--- config.mk ---
export PLATFORM = ihp-sg13g2
export DESIGN_NAME = drv_bus_arbiter
export DESIGN_NICKNAME = d
export VERILOG_FILES = /design/src/rtl/drv_bus_arbiter.sv
export SDC_FILE = /design/constraint.sdc
export NUM_CORES = 1
export LEC_CHECK = 0
export BUFFER_PORTS_ARGS = -buffer_cell sg13g2_buf_2
export CAP_MARGIN = 20
export CORE_AREA = 18 18 81 84
export DETAILED_ROUTE_END_ITERATION = 12
export DIE_AREA = 0 0 99 102
export HOLD_SLACK_MARGIN = 0.1
export PLACE_DENSITY = 0.57
export SYNTH_ARGS = -nofsm -noshare
export SYNTH_HDL_FRONTEND = slang
export SYNTH_SLANG_ARGS = --single-unit
--- constraint.sdc ---
create_clock -name clk -period 3.02 [get_ports clk]
set_input_delay 0.453 -clock clk [delete_from_list [all_inputs] [get_ports clk]]
set_output_delay 0.453 -clock clk [all_outputs]
set_load 0.02 [all_outputs]
--- src/rtl/drv_bus_arbiter.sv ---
// Turnaround-gapped round-robin ownership arbiter for one shared multi-driven net.
// Define DRV_ARB_WATCHDOG_EN to compile in the continuous-ownership watchdog.
module drv_bus_arbiter #(
  parameter int unsigned N        = 4,
  parameter int unsigned TURN_CYC = 1,
  parameter int unsigned MAX_HOLD = 16,
  localparam int unsigned IdxW    = $clog2(N)
) (
  input  logic            clk,
  input  logic            rst_n,
  input  logic [N-1:0]    req,
  output logic [N-1:0]    drv_en,
  output logic [IdxW-1:0] owner,
  output logic            busy,
  output logic            turn,
  output logic            wd_err
);

  if (N < 2 || N > 16 || TURN_CYC < 1 || TURN_CYC > 7 || MAX_HOLD < 2 || MAX_HOLD > 255)
  begin : g_param_check
    $error("drv_bus_arbiter: parameter out of range");
  end

  typedef enum logic [1:0] {StIdle, StGrant, StTurn} state_e;

  state_e          state_q, state_d;
  logic [N-1:0]    drv_en_q, drv_en_d;
  logic [IdxW-1:0] owner_q, owner_d;
  logic [IdxW-1:0] rr_q, rr_d;
  logic [2:0]      turn_cnt_q, turn_cnt_d;
  logic            wd_err_q, wd_err_d;
  logic [N-1:0]    elig;
  logic            pick_vld;
  logic [IdxW-1:0] pick_idx;
  logic            start_grant;

`ifdef DRV_ARB_WATCHDOG_EN
  logic [7:0]   hold_q, hold_d;
  logic [N-1:0] mask_q, mask_d;

  assign elig = req & ~mask_q;
`else
  assign elig = req;
`endif

  // First eligible requester at or after rr, wrapping.
  always_comb begin
    int unsigned idx;
    idx      = 0;
    pick_vld = 1'b0;
    pick_idx = '0;
    for (int unsigned i = 0; i < N; i++) begin
      idx = (32'(rr_q) + i) % N;
      if (!pick_vld && elig[idx]) begin
        pick_vld = 1'b1;
        pick_idx = IdxW'(idx);
      end
    end
  end

  always_comb begin
    state_d     = state_q;
    drv_en_d    = drv_en_q;
    owner_d     = owner_q;
    rr_d        = rr_q;
    turn_cnt_d  = turn_cnt_q;
    wd_err_d    = 1'b0;
    start_grant = 1'b0;
`ifdef DRV_ARB_WATCHDOG_EN
    hold_d = hold_q;
    mask_d = mask_q & req;
`endif

    unique case (state_q)
      StIdle: begin
        start_grant = pick_vld;
      end
      StGrant: begin
        if (!req[owner_q]) begin
          drv_en_d   = '0;
          turn_cnt_d = 3'(TURN_CYC - 1);
          state_d    = StTurn;
`ifdef DRV_ARB_WATCHDOG_EN
        end else if (hold_q >= 8'(MAX_HOLD - 1)) begin
          // Hold limit hit: revoke and keep this driver out until it lets go of req.
          drv_en_d        = '0;
          turn_cnt_d      = 3'(TURN_CYC - 1);
          state_d         = StTurn;
          wd_err_d        = 1'b1;
          mask_d[owner_q] = 1'b1;
        end else begin
          hold_d = (hold_q == 8'hff) ? hold_q : hold_q + 8'd1;
`endif
        end
      end
      StTurn: begin
        if (turn_cnt_q == 3'd0) begin
          start_grant = pick_vld;
          if (!pick_vld) state_d = StIdle;
        end else begin
          turn_cnt_d = turn_cnt_q - 3'd1;
        end
      end
      default: state_d = StIdle;
    endcase

    if (start_grant) begin
      drv_en_d = {{(N-1){1'b0}}, 1'b1} << pick_idx;
      owner_d  = pick_idx;
      rr_d     = (pick_idx == IdxW'(N - 1)) ? '0 : pick_idx + 1'b1;
      state_d  = StGrant;
`ifdef DRV_ARB_WATCHDOG_EN
      hold_d = '0;
`endif
    end
  end

  always_ff @(posedge clk) begin
    if (!rst_n) begin
      state_q    <= StIdle;
      drv_en_q   <= '0;
      owner_q    <= '0;
      rr_q       <= '0;
      turn_cnt_q <= '0;
      wd_err_q   <= 1'b0;
`ifdef DRV_ARB_WATCHDOG_EN
      hold_q     <= '0;
      mask_q     <= '0;
`endif
    end else begin
      state_q    <= state_d;
      drv_en_q   <= drv_en_d;
      owner_q    <= owner_d;
      rr_q       <= rr_d;
      turn_cnt_q <= turn_cnt_d;
      wd_err_q   <= wd_err_d;
`ifdef DRV_ARB_WATCHDOG_EN
      hold_q     <= hold_d;
      mask_q     <= mask_d;
`endif
    end
  end

  assign drv_en = drv_en_q;
  assign owner  = owner_q;
  assign busy   = |drv_en_q;
  assign turn   = (state_q == StTurn);
  assign wd_err = wd_err_q;

endmodule

--- ihp-sg13g2_excerpts/config.mk ---
# From ihp-sg13g2/config.mk (excerpt)
# A value set with ?= is a default, which the design's own settings replace.
export DONT_USE_CELLS += \
sg13g2_lgcp_1 \
sg13g2_sighold \
sg13g2_slgcp_1 \
sg13g2_dfrbp_2
export MIN_ROUTING_LAYER    ?= Metal2
export MAX_ROUTING_LAYER    ?= Metal5
--- ihp-sg13g2_excerpts/tech.lef ---
# From ihp-sg13g2/lef/sg13g2_tech.lef (excerpt)
LAYER Metal1
  TYPE ROUTING ;
  DIRECTION HORIZONTAL ;
  PITCH 0.42 ;
  WIDTH 0.16 ;
END Metal1
LAYER Metal2
  TYPE ROUTING ;
  DIRECTION VERTICAL ;
  PITCH 0.48 ;
  WIDTH 0.20 ;
END Metal2
LAYER Metal3
  TYPE ROUTING ;
  DIRECTION HORIZONTAL ;
  PITCH 0.42 ;
  WIDTH 0.20 ;
END Metal3
LAYER Metal4
  TYPE ROUTING ;
  DIRECTION VERTICAL ;
  PITCH 0.48 ;
  WIDTH 0.20 ;
END Metal4
LAYER Metal5
  TYPE ROUTING ;
  DIRECTION HORIZONTAL ;
  PITCH 0.42 ;
  WIDTH 0.20 ;
END Metal5
# From ihp-sg13g2/lef/sg13g2_stdcell.lef (excerpt)
SITE CoreSite
  CLASS CORE ;
  SIZE 0.48 BY 3.78 ;
END CoreSite
--- ihp-sg13g2_excerpts/setRC.tcl ---
# From ihp-sg13g2/setRC.tcl (excerpt)
# Resistance in kohm and capacitance in pF, per um of wire. Final timing uses extracted values instead.
set_layer_rc -layer Metal2 -resistance 2.53519E-03 -capacitance 1.69121E-04
set_layer_rc -layer Metal3 -resistance 1.54329E-03 -capacitance 1.82832E-04
set_layer_rc -layer Metal4 -resistance 6.31424E-04 -capacitance 1.66454E-04
set_layer_rc -layer Metal5 -resistance 6.84051E-04 -capacitance 8.57431E-05
set_wire_rc -signal -resistance 2.07259E-03 -capacitance 1.73072E-04
set_wire_rc -clock -resistance 2.48603E-03 -capacitance 1.44812E-04
--- ihp-sg13g2_excerpts/cells.lib ---
/* Excerpt of the cell library that the flow read, with its values unchanged. Cells: for some kinds
   of gate, the type with the most total area after synthesis of the first run. It also covers part
   of the worst setup path after synthesis of the first run. Some of that path's arcs have their
   delay table, with only the index points near the path's slews and loads. Where several tables fit
   an arc's edges, the slowest sets its delay; tables that set no delay on this path are left out.
   The other tables are samples, cut to their first index points. Everything else is left out. */
/* ihp-sg13g2/lib/sg13g2_stdcell_typ_1p20V_25C.lib */
library (sg13g2_stdcell_typ_1p20V_25C) {
  delay_model : table_lookup;
  capacitive_load_unit (1,pf);
  leakage_power_unit : "1pW";
  time_unit : "1ns";
  voltage_unit : "1V";
  nom_temperature : 25;
  nom_voltage : 1.2;
  operating_conditions (sg13g2_stdcell_typ_1p20V_25C) {
    process : 1;
    temperature : 25;
    voltage : 1.2;
  }
  power_lut_template (POWER_7x7ds1) {
    variable_1 : input_transition_time;
    variable_2 : total_output_net_capacitance;
  }
  lu_table_template (TIMING_DELAY_7x7ds1) {
    variable_1 : input_net_transition;
    variable_2 : total_output_net_capacitance;
  }
  power_lut_template (passive_POWER_7x1ds1) {
    variable_1 : input_transition_time;
  }
  cell (sg13g2_a21oi_1) {
    area : 9.072;
    cell_leakage_power : 114.477;
    pin (Y) {
      direction : "output";
      function : "!((A1*A2)+B1)";
      internal_power () {
        related_pin : "B1";
        rise_power (POWER_7x7ds1) {
          index_1 ("0.0186, 0.0966");
          index_2 ("0.001, 0.0234");
          values ( \
            "0.00220478, 0.00264468", \
            "0.00214634, 0.00240001" \
          );
        }
      }
    }
    pin (A1) {
      direction : "input";
      capacitance : 0.00301392;
    }
    pin (A2) {
      direction : "input";
      capacitance : 0.00304949;
    }
    pin (B1) {
      direction : "input";
      capacitance : 0.00287829;
    }
  }
  cell (sg13g2_a221oi_1) {
    area : 14.5152;
    pin (Y) {
      direction : "output";
      function : "!((A1*A2)+(B1*B2)+C1)";
      timing () {
        related_pin : "B1";
        timing_sense : negative_unate;
        timing_type : combinational;
        when : "(A1 * !A2 * B2 * !C1)";
        cell_rise (TIMING_DELAY_7x7ds1) {
          index_1 ("0.0186, 0.0966");
          index_2 ("0.001, 0.0234");
          values ( \
            "0.0954356, 0.296232", \
            "0.122105, 0.32595" \
          );
        }
      }
    }
    pin (A1) {
      direction : "input";
      capacitance : 0.00296655;
    }
    pin (A2) {
      direction : "input";
      capacitance : 0.00300247;
    }
    pin (B1) {
      direction : "input";
      capacitance : 0.00292453;
    }
    pin (B2) {
      direction : "input";
      capacitance : 0.00302059;
    }
    pin (C1) {
      direction : "input";
      capacitance : 0.0028559;
    }
  }
  cell (sg13g2_and4_1) {
    area : 14.5152;
    pin (X) {
      direction : "output";
      function : "(A*B*C*D)";
      timing () {
        related_pin : "B";
        timing_sense : positive_unate;
        timing_type : combinational;
        cell_rise (TIMING_DELAY_7x7ds1) {
          index_1 ("0.0186, 0.0966");
          index_2 ("0.001, 0.0234");
          values ( \
            "0.127583, 0.210797", \
            "0.157046, 0.240545" \
          );
        }
      }
    }
    pin (A) {
      direction : "input";
      capacitance : 0.00236977;
    }
    pin (B) {
      direction : "input";
      capacitance : 0.00249579;
    }
    pin (C) {
      direction : "input";
      capacitance : 0.00249119;
    }
    pin (D) {
      direction : "input";
      capacitance : 0.00249915;
    }
  }
  cell (sg13g2_dfrbpq_1) {
    area : 48.9888;
    cell_leakage_power : 510.516;
    pin (Q) {
      direction : "output";
      function : "IQ";
    }
    pin (CLK) {
      direction : "input";
      capacitance : 0.00276968;
      internal_power () {
        rise_power (passive_POWER_7x1ds1) {
          index_1 ("0.0186, 0.0966");
          values ( \
            "0.0110468, 0.0106605" \
          );
        }
      }
    }
    pin (D) {
      direction : "input";
      capacitance : 0.00141962;
    }
    pin (RESET_B) {
      direction : "input";
      capacitance : 0.00508666;
    }
    ff (IQ,IQN) {
      clear : "RESET_B'";
      clocked_on : "CLK";
      next_state : "D";
    }
  }
  cell (sg13g2_mux2_1) {
    area : 18.144;
    pin (X) {
      direction : "output";
      function : "(!S*A0)+(S*A1)";
      timing () {
        related_pin : "A0";
        timing_sense : positive_unate;
        timing_type : combinational;
        cell_fall (TIMING_DELAY_7x7ds1) {
          index_1 ("0.0186, 0.0966, 0.174");
          index_2 ("0.001, 0.0234, 0.039");
          values ( \
            "0.0971854, 0.171616, 0.209093", \
            "0.128783, 0.204304, 0.241968", \
            "0.152721, 0.23051, 0.268471" \
          );
        }
      }
    }
    pin (A0) {
      direction : "input";
      capacitance : 0.00278055;
    }
    pin (A1) {
      direction : "input";
      capacitance : 0.00288461;
    }
    pin (S) {
      direction : "input";
      capacitance : 0.00505031;
    }
  }
  cell (sg13g2_nand2_1) {
    area : 7.2576;
    cell_leakage_power : 81.2456;
    pin (Y) {
      direction : "output";
      function : "!(A*B)";
    }
    pin (A) {
      direction : "input";
      capacitance : 0.00288593;
    }
    pin (B) {
      direction : "input";
      capacitance : 0.00297812;
    }
  }
  cell (sg13g2_nor2_1) {
    area : 7.2576;
    cell_leakage_power : 82.9235;
    pin (Y) {
      direction : "output";
      function : "!(A+B)";
    }
    pin (A) {
      direction : "input";
      capacitance : 0.00304068;
    }
    pin (B) {
      direction : "input";
      capacitance : 0.00291906;
    }
  }
  cell (sg13g2_or3_1) {
    area : 12.7008;
    pin (X) {
      direction : "output";
      function : "(A+B+C)";
      timing () {
        related_pin : "B";
        timing_sense : positive_unate;
        timing_type : combinational;
        cell_rise (TIMING_DELAY_7x7ds1) {
          index_1 ("0.174, 0.3294");
          index_2 ("0.001, 0.0234");
          values ( \
            "0.126526, 0.195142", \
            "0.163857, 0.234807" \
          );
        }
      }
    }
    pin (A) {
      direction : "input";
      capacitance : 0.00259423;
    }
    pin (B) {
      direction : "input";
      capacitance : 0.00252763;
    }
    pin (C) {
      direction : "input";
      capacitance : 0.00240308;
    }
  }
}
The excerpt's cells in the synthesized netlist of the first run

Instances and area:

| cell type        | number | total area (um^2) |
|---|---|---|
| dfrbpq_1         | 13     | 636.9 |
| a21oi_1          | 12     | 108.9 |
| nand2_1          | 8      | 58.1 |
| nor2_1           | 8      | 58.1 |
| a221oi_1         | 3      | 43.5 |
| or3_1            | 2      | 25.4 |
| mux2_1           | 1      | 18.1 |
| and4_1           | 1      | 14.5 |
| other types (16) | 30     | 299.4 |
| all cells        | 78     | 1262.8 |

Worst setup path after synthesis of the first run, arc by arc

No wires, ideal clock.

Path type: input to register
Input arrival: 0.4530 ns

Arc by arc:

| cell type | arc     | edges        | input slew (ns) | load (pF) | arc delay (ns) | arrival at the output (ns) |
|---|---|---|---|---|---|---|
| mux2_1    | A0 -> X | fall -> fall | 0.0000          | 0.0029    | 0.0960         | 0.5490 |
| a221oi_1  | B1 -> Y | fall -> rise | 0.0346          | 0.0169    | 0.2441         | 0.7932 |
| or3_1     | B -> X  | rise -> rise | 0.2771          | 0.0055    | 0.1654         | 0.9586 |
| and4_1    | B -> X  | rise -> rise | 0.0417          | 0.0014    | 0.1378         | 1.0964 |

Data arrival time: 1.0964 ns
Required time: 2.9001 ns
Slack: 1.8037 ns

==> results_dict.tcl, run 1 <==
set metrics [dict create \
    synth.top_cell.area_share_pct 50.4 \
    cts.sinks 13 \
    vias_per_cell 5.50 \
    diodes 0 \
    ys_seq_area_share_pct 50.4 \
    clock-skew-final_ps 4.98 \
    nFillCells 280 \
    grt_busiest_layer "Metal2" \
    worstHoldStart "drv_en[2]" \
    first_global_vias 609 \
    drv_fanout 0 \
    min_period_ps 1230 \
    p_leak_nw 157 \
    die_area_um2 10100 \
    layout_setup_ws_ps 1790 \
    internal_power_uw 295 \
    synth-seq-cells 13 \
    tightest_slew_ps 348 \
    critPathMaxFanout 8 \
    drive_above_1_share_pct 15.9 \
    min_path_type "register to register" \
    io_pins 15 \
    use_metal2_pct 7.95 \
    totalWireLength_mm 2.08 \
    total_power_uw 372 \
    cts_root_buf "buf_2" \
    period_share_pct 40.8 \
    cp-startpoint "turn_cnt_q[2]" \
    setup-violations-final 0 \
    crit_path_end_kind "register" \
    worstSetupPathType "register to register" \
    synth.distinct_cells 24 \
    ant_nets 0 \
    die_h_um 102 \
    syn_avg_cell_area_um2 16.2 \
    place_ws_ps 1600 \
    routabilityCongestion 0.477 \
    grtUsageTotal_pct 3.13 \
    tns_ps 0 \
    overflow 0 \
    start_util_pct 31.5 \
    pwr-share-comb_pct 16.5 \
    reg2reg_depth 6 \
    synthTopCellsByCount "13 x dfrbpq_1, 12 x a21oi_1, 8 x nand2_1, 8 x nor2_1, 5 x nor2b_1" \
    metal4_usage_pct 0 \
    fin_nets 114 \
    ir_drop_mv 1.17 \
    min_delay_path_depth 2 \
    p_seq_share_pct 68.3 \
    cts_tree "built" \
    die_w_um 99 \
    synth_most_common_cell "dfrbpq_1" \
    final_cells 107 \
    area_growth_pct 18.7 \
    drt_iter0_drc 18 \
    cp-start-kind "register" \
    drv_cap 0 \
    grt_max_degree 9 \
    fp.coreArea_um2 4010 \
    cts.clk_slew.worst_paths_ps 80 \
    finalHoldViolations 0 \
    required_ps 3090 \
    ctsHoldBuffers 0 \
    place.detailed.hpwl_mm 1.75 \
    dpl.cell_count 103 \
    drc 0 \
    grt.metal3_usage_pct 4.87 \
    slew_headroom_pct 86.1 \
    critical_path_arrival_ps 1300 \
    wl_per_cell_um 19.4 \
    io_buffers 13 \
    synth_area_leaders "dfrbpq_1 50%, a21oi_1 8.6%, nand2_1 4.6%" \
    insertion_delay_ps 170 \
    cts_setup_buffers 0 \
    clockBufferDepth 2 \
    fin_hold_ws_ps 321 \
    cts_buffers 3 \
    outcome "complete, no violations" \
    rr_startpoint "turn_cnt_q[2]" \
    p_sw_share_pct 20.6 \
    power_density_nw_per_um2 248 \
    synth_area_leader_cell "dfrbpq_1" \
    h-tree-depth 1 \
    row_count 17 \
    postSynthCellCount 78 \
    dr.pass1.iters 4 \
    final_area_um2 1500 \
    grt_first_pass_wirelength_mm 3.46 \
    via_count 588 \
    p_sw_uw 76.7 \
    antenna_found_initial 0 \
    power_frac_clock_pct 15.2 \
    cts.repair.resized 0 \
    synth_top_flop_cell "dfrbpq_1" \
    netlist_area_um2 1260 \
    finalMaxSlewViolations 0 \
    tap_cells 0 \
    yosys_warnings 1 \
    rsz0062_at_grt "no" \
    max_freq_ghz 0.811 \
    fin_util_pct 37.4 \
    placed_cell_area_um2 1470 \
]
[worst max-delay path, stage by stage (launching register included)]
cell and delay [ps]:
dfrbpq_1 220, or3_1 180, a221oi_1 210, buf_1 210
inv_2 70, or3_1 150, and4_1 90
[sequential cells by signal, indices dropped and copies added (netlist names)]
name	flops
owner	2
turn_cnt_q	3
drv_en	4
rr_q	2
state_q	2
[metal layers]
metal	vias up	routed length [um]
Metal4	0	18
Metal5	-	0
Metal1	325	-
Metal2	259	1120
Metal3	4	941
[cells by family (layout without fill, tap and decap cells)]
family / after synthesis / count (layout) / share of synthesized area (%)
buffers and inverters: 7 / 24 / 3.59
multiplexers: 2 / 2 / 4.45
flip-flops: 13 / 13 / 50.4
AO/OA/AOI/OAI: 19 / 19 / 14.9
AND/OR/NAND/NOR: 35 / 35 / 25.4
other: 2 / 14 / 1.15
[path summary, 6_finish.rpt]
kind | to | slack, ps
worst max-delay path | rr_q[1] | 1790
worst min-delay path | drv_en[2] | 320
worst min register to register | drv_en[2] | 320
worst max register to register | rr_q[1] | 1790
[final cells by class]
class	instances	area, um2	area share (%)
clock buffer	3	27.2	1.82
clock inverter	1	5.44	0.363
inverter	5	29.0	1.94
multi-input combinational	56	566	37.8
sequential	13	637	42.5
tie	14	102	6.78
timing repair buffer	15	132	8.84
[placed cells by master (no fill, tap or decap), types with 2 or more instances in the layout]
| cell type | instances |
|---|---|
| nand3_1 | 2 |
| nor2_1 | 8 |
| or3_1 | 2 |
| a21oi_1 | 12 |
| nand2_1 | 8 |
| nand2b_1 | 2 |
| inv_1 | 5 |
| dfrbpq_1 | 13 |
| tiehi | 13 |
| nand3b_1 | 3 |
| buf_2 | 16 |
| nor2b_1 | 5 |
| buf_1 | 2 |
| a221oi_1 | 3 |
| o21ai_1 | 4 |
[power groups by stage]
| stage | clock network (mW) | logic, mW | registers [mW] |
|---|---|---|---|
| after global routing | 0.0652 | 0.0685 | 0.255 |
| after floorplan | 0 | 0.0386 | 0.262 |
| after global placement | 0 | 0.0610 | 0.260 |
| after CTS | 0.0583 | 0.0619 | 0.254 |
| final | 0.0564 | 0.0613 | 0.254 |
| after detailed placement | 0 | 0.0618 | 0.260 |
Power figures use the tool's default switching activity.
==> inputs of run 2 (changes only) <==
- clock period: 3.02 -> 1.3 ns (I/O delays scaled with it)
==> results_dict.tcl, run 2 (synthesis gave the netlist of run 1 again) <==
set metrics [dict create \
    r2r_setup_slack_ps 180 \
    ant_nets 0 \
    final_cell_mix "16 x buf_2, 13 x dfrbpq_1, 13 x tiehi" \
    fin_nets 117 \
    area_growth_pct 20.4 \
    dr.pass1.iters 4 \
    start_util_pct 31.5 \
    cts_setup_buffers 0 \
    vias_per_cell 5.63 \
    insertion_delay_ps 170 \
    largest_reg_flops 4 \
    placed_cell_area_um2 1490 \
    use_metal2_pct 7.90 \
    routabilityCongestion 0.478 \
    cts_buffers 3 \
    min_period_ps 1120 \
    clockBufferDepth 2 \
    tns_ps 0 \
    setup-violations-final 0 \
    cts.clk_slew.worst_paths_ps 80 \
    outcome "complete, no violations" \
    place.detailed.hpwl_mm 1.80 \
    fin_util_pct 37.9 \
    rsz0062_at_grt "no" \
    final_cells 110 \
    rr_startpoint "turn_cnt_q[0]" \
    cts.repair.resized 0 \
    total_power_uw 873 \
    die_w_um 99 \
    die_area_um2 10100 \
    critPathMaxFanout 8 \
    tap_cells 0 \
    grt_busiest_layer "Metal2" \
    cts.sinks 13 \
    crit_path_end_kind "register" \
    max_freq_ghz 0.889 \
    tightest_slew_ps 261 \
    final_area_um2 1520 \
    min_path_type "primary input to register" \
    grtUsageTotal_pct 3.20 \
    holdPathEnd "rr_q[1]" \
    drv_fanout 0 \
    ir_drop_mv 3.48 \
    die_h_um 102 \
    metal4_usage_pct 0 \
    place_ws_ps 197 \
    first_global_vias 637 \
    cts_tree "built" \
    clock-skew-final_ps 0.708 \
    drive_above_1_share_pct 15.5 \
    nFillCells 282 \
    antenna_found_initial 0 \
    drt_iter0_drc 18 \
    layout_setup_ws_ps 176 \
    p_leak_nw 156 \
    r2r-end "rr_q[1]" \
    power_density_nw_per_um2 574 \
    totalWireLength_mm 2.18 \
    grt_first_pass_wirelength_mm 3.56 \
    fin_hold_ws_ps 198 \
    min_delay_path_depth 2 \
    diodes 0 \
    period_share_pct 86.5 \
    reg2reg_depth 6 \
    worstHoldStart "rst_n" \
    worstSetupPathType "register to register" \
    via_count 619 \
    io_pins 15 \
    wl_per_cell_um 19.8 \
    io_buffers 13 \
    critical_path_arrival_ps 1200 \
    finalHoldViolations 0 \
    overflow 0 \
    cp-start-kind "register" \
    ctsHoldBuffers 0 \
    required_ps 1380 \
    h-tree-depth 1 \
    slew_headroom_pct 89.6 \
    row_count 17 \
    finalMaxSlewViolations 0 \
    dpl.cell_count 106 \
    drc 0 \
    fp.coreArea_um2 4010 \
    final_common_cell "buf_2" \
    drv_cap 0 \
    cts_root_buf "buf_2" \
    grt_max_degree 9 \
    grt.metal3_usage_pct 5.17 \
]
## run 2: cell count changes in the layout (fill, tap and decap cells not counted)
cell	delta
buf_1	+3
## run 2: per-layer routing
metal	share of wire (%)	wire, um
Metal5	0	0
Metal3	46	999
Metal4	0.092	2
Metal2	54	1180
## run 2: worst max-delay path, stage by stage, from the launching register on
cell	delay, ps
dfrbpq_1	220
or3_1	170
a221oi_1	160
buf_1	170
inv_2	70
or3_1	140
and4_1	80
## run 2: report_power, final
group | total [mW] | internal, mW | switching, mW
clock network | 0.136 | 0.0489 | 0.0870
registers | 0.590 | 0.574 | 0.0160
logic | 0.147 | 0.0651 | 0.0817
## run 2: how the worst max path moves through the flow
| stage | startpoint | endpoint | slack, ps | cells past startpoint |
|---|---|---|---|---|
| global route | turn_cnt_q[0] | drv_en[0] | 50 | 6 |
| global placement | turn_cnt_q[0] | rr_q[1] | 220 | 6 |
| detailed placement | turn_cnt_q[0] | rr_q[1] | 200 | 6 |
| finish | turn_cnt_q[0] | rr_q[1] | 180 | 6 |
| CTS | turn_cnt_q[0] | rr_q[1] | 170 | 6 |
| floorplan | owner[0] | turn_cnt_q[1] | 290 | 5 |
## run 2: cell type report
| class | count | area, um2 | share of cell area (%) |
|---|---|---|---|
| repair buffers | 18 | 154 | 10.1 |
| inverters | 5 | 29.0 | 1.91 |
| tie cells | 14 | 102 | 6.68 |
| multi-input cells | 56 | 566 | 37.2 |
| clock inverters | 1 | 5.44 | 0.358 |
| flip-flops and latches | 13 | 637 | 41.9 |
| clock buffers | 3 | 27.2 | 1.79 |
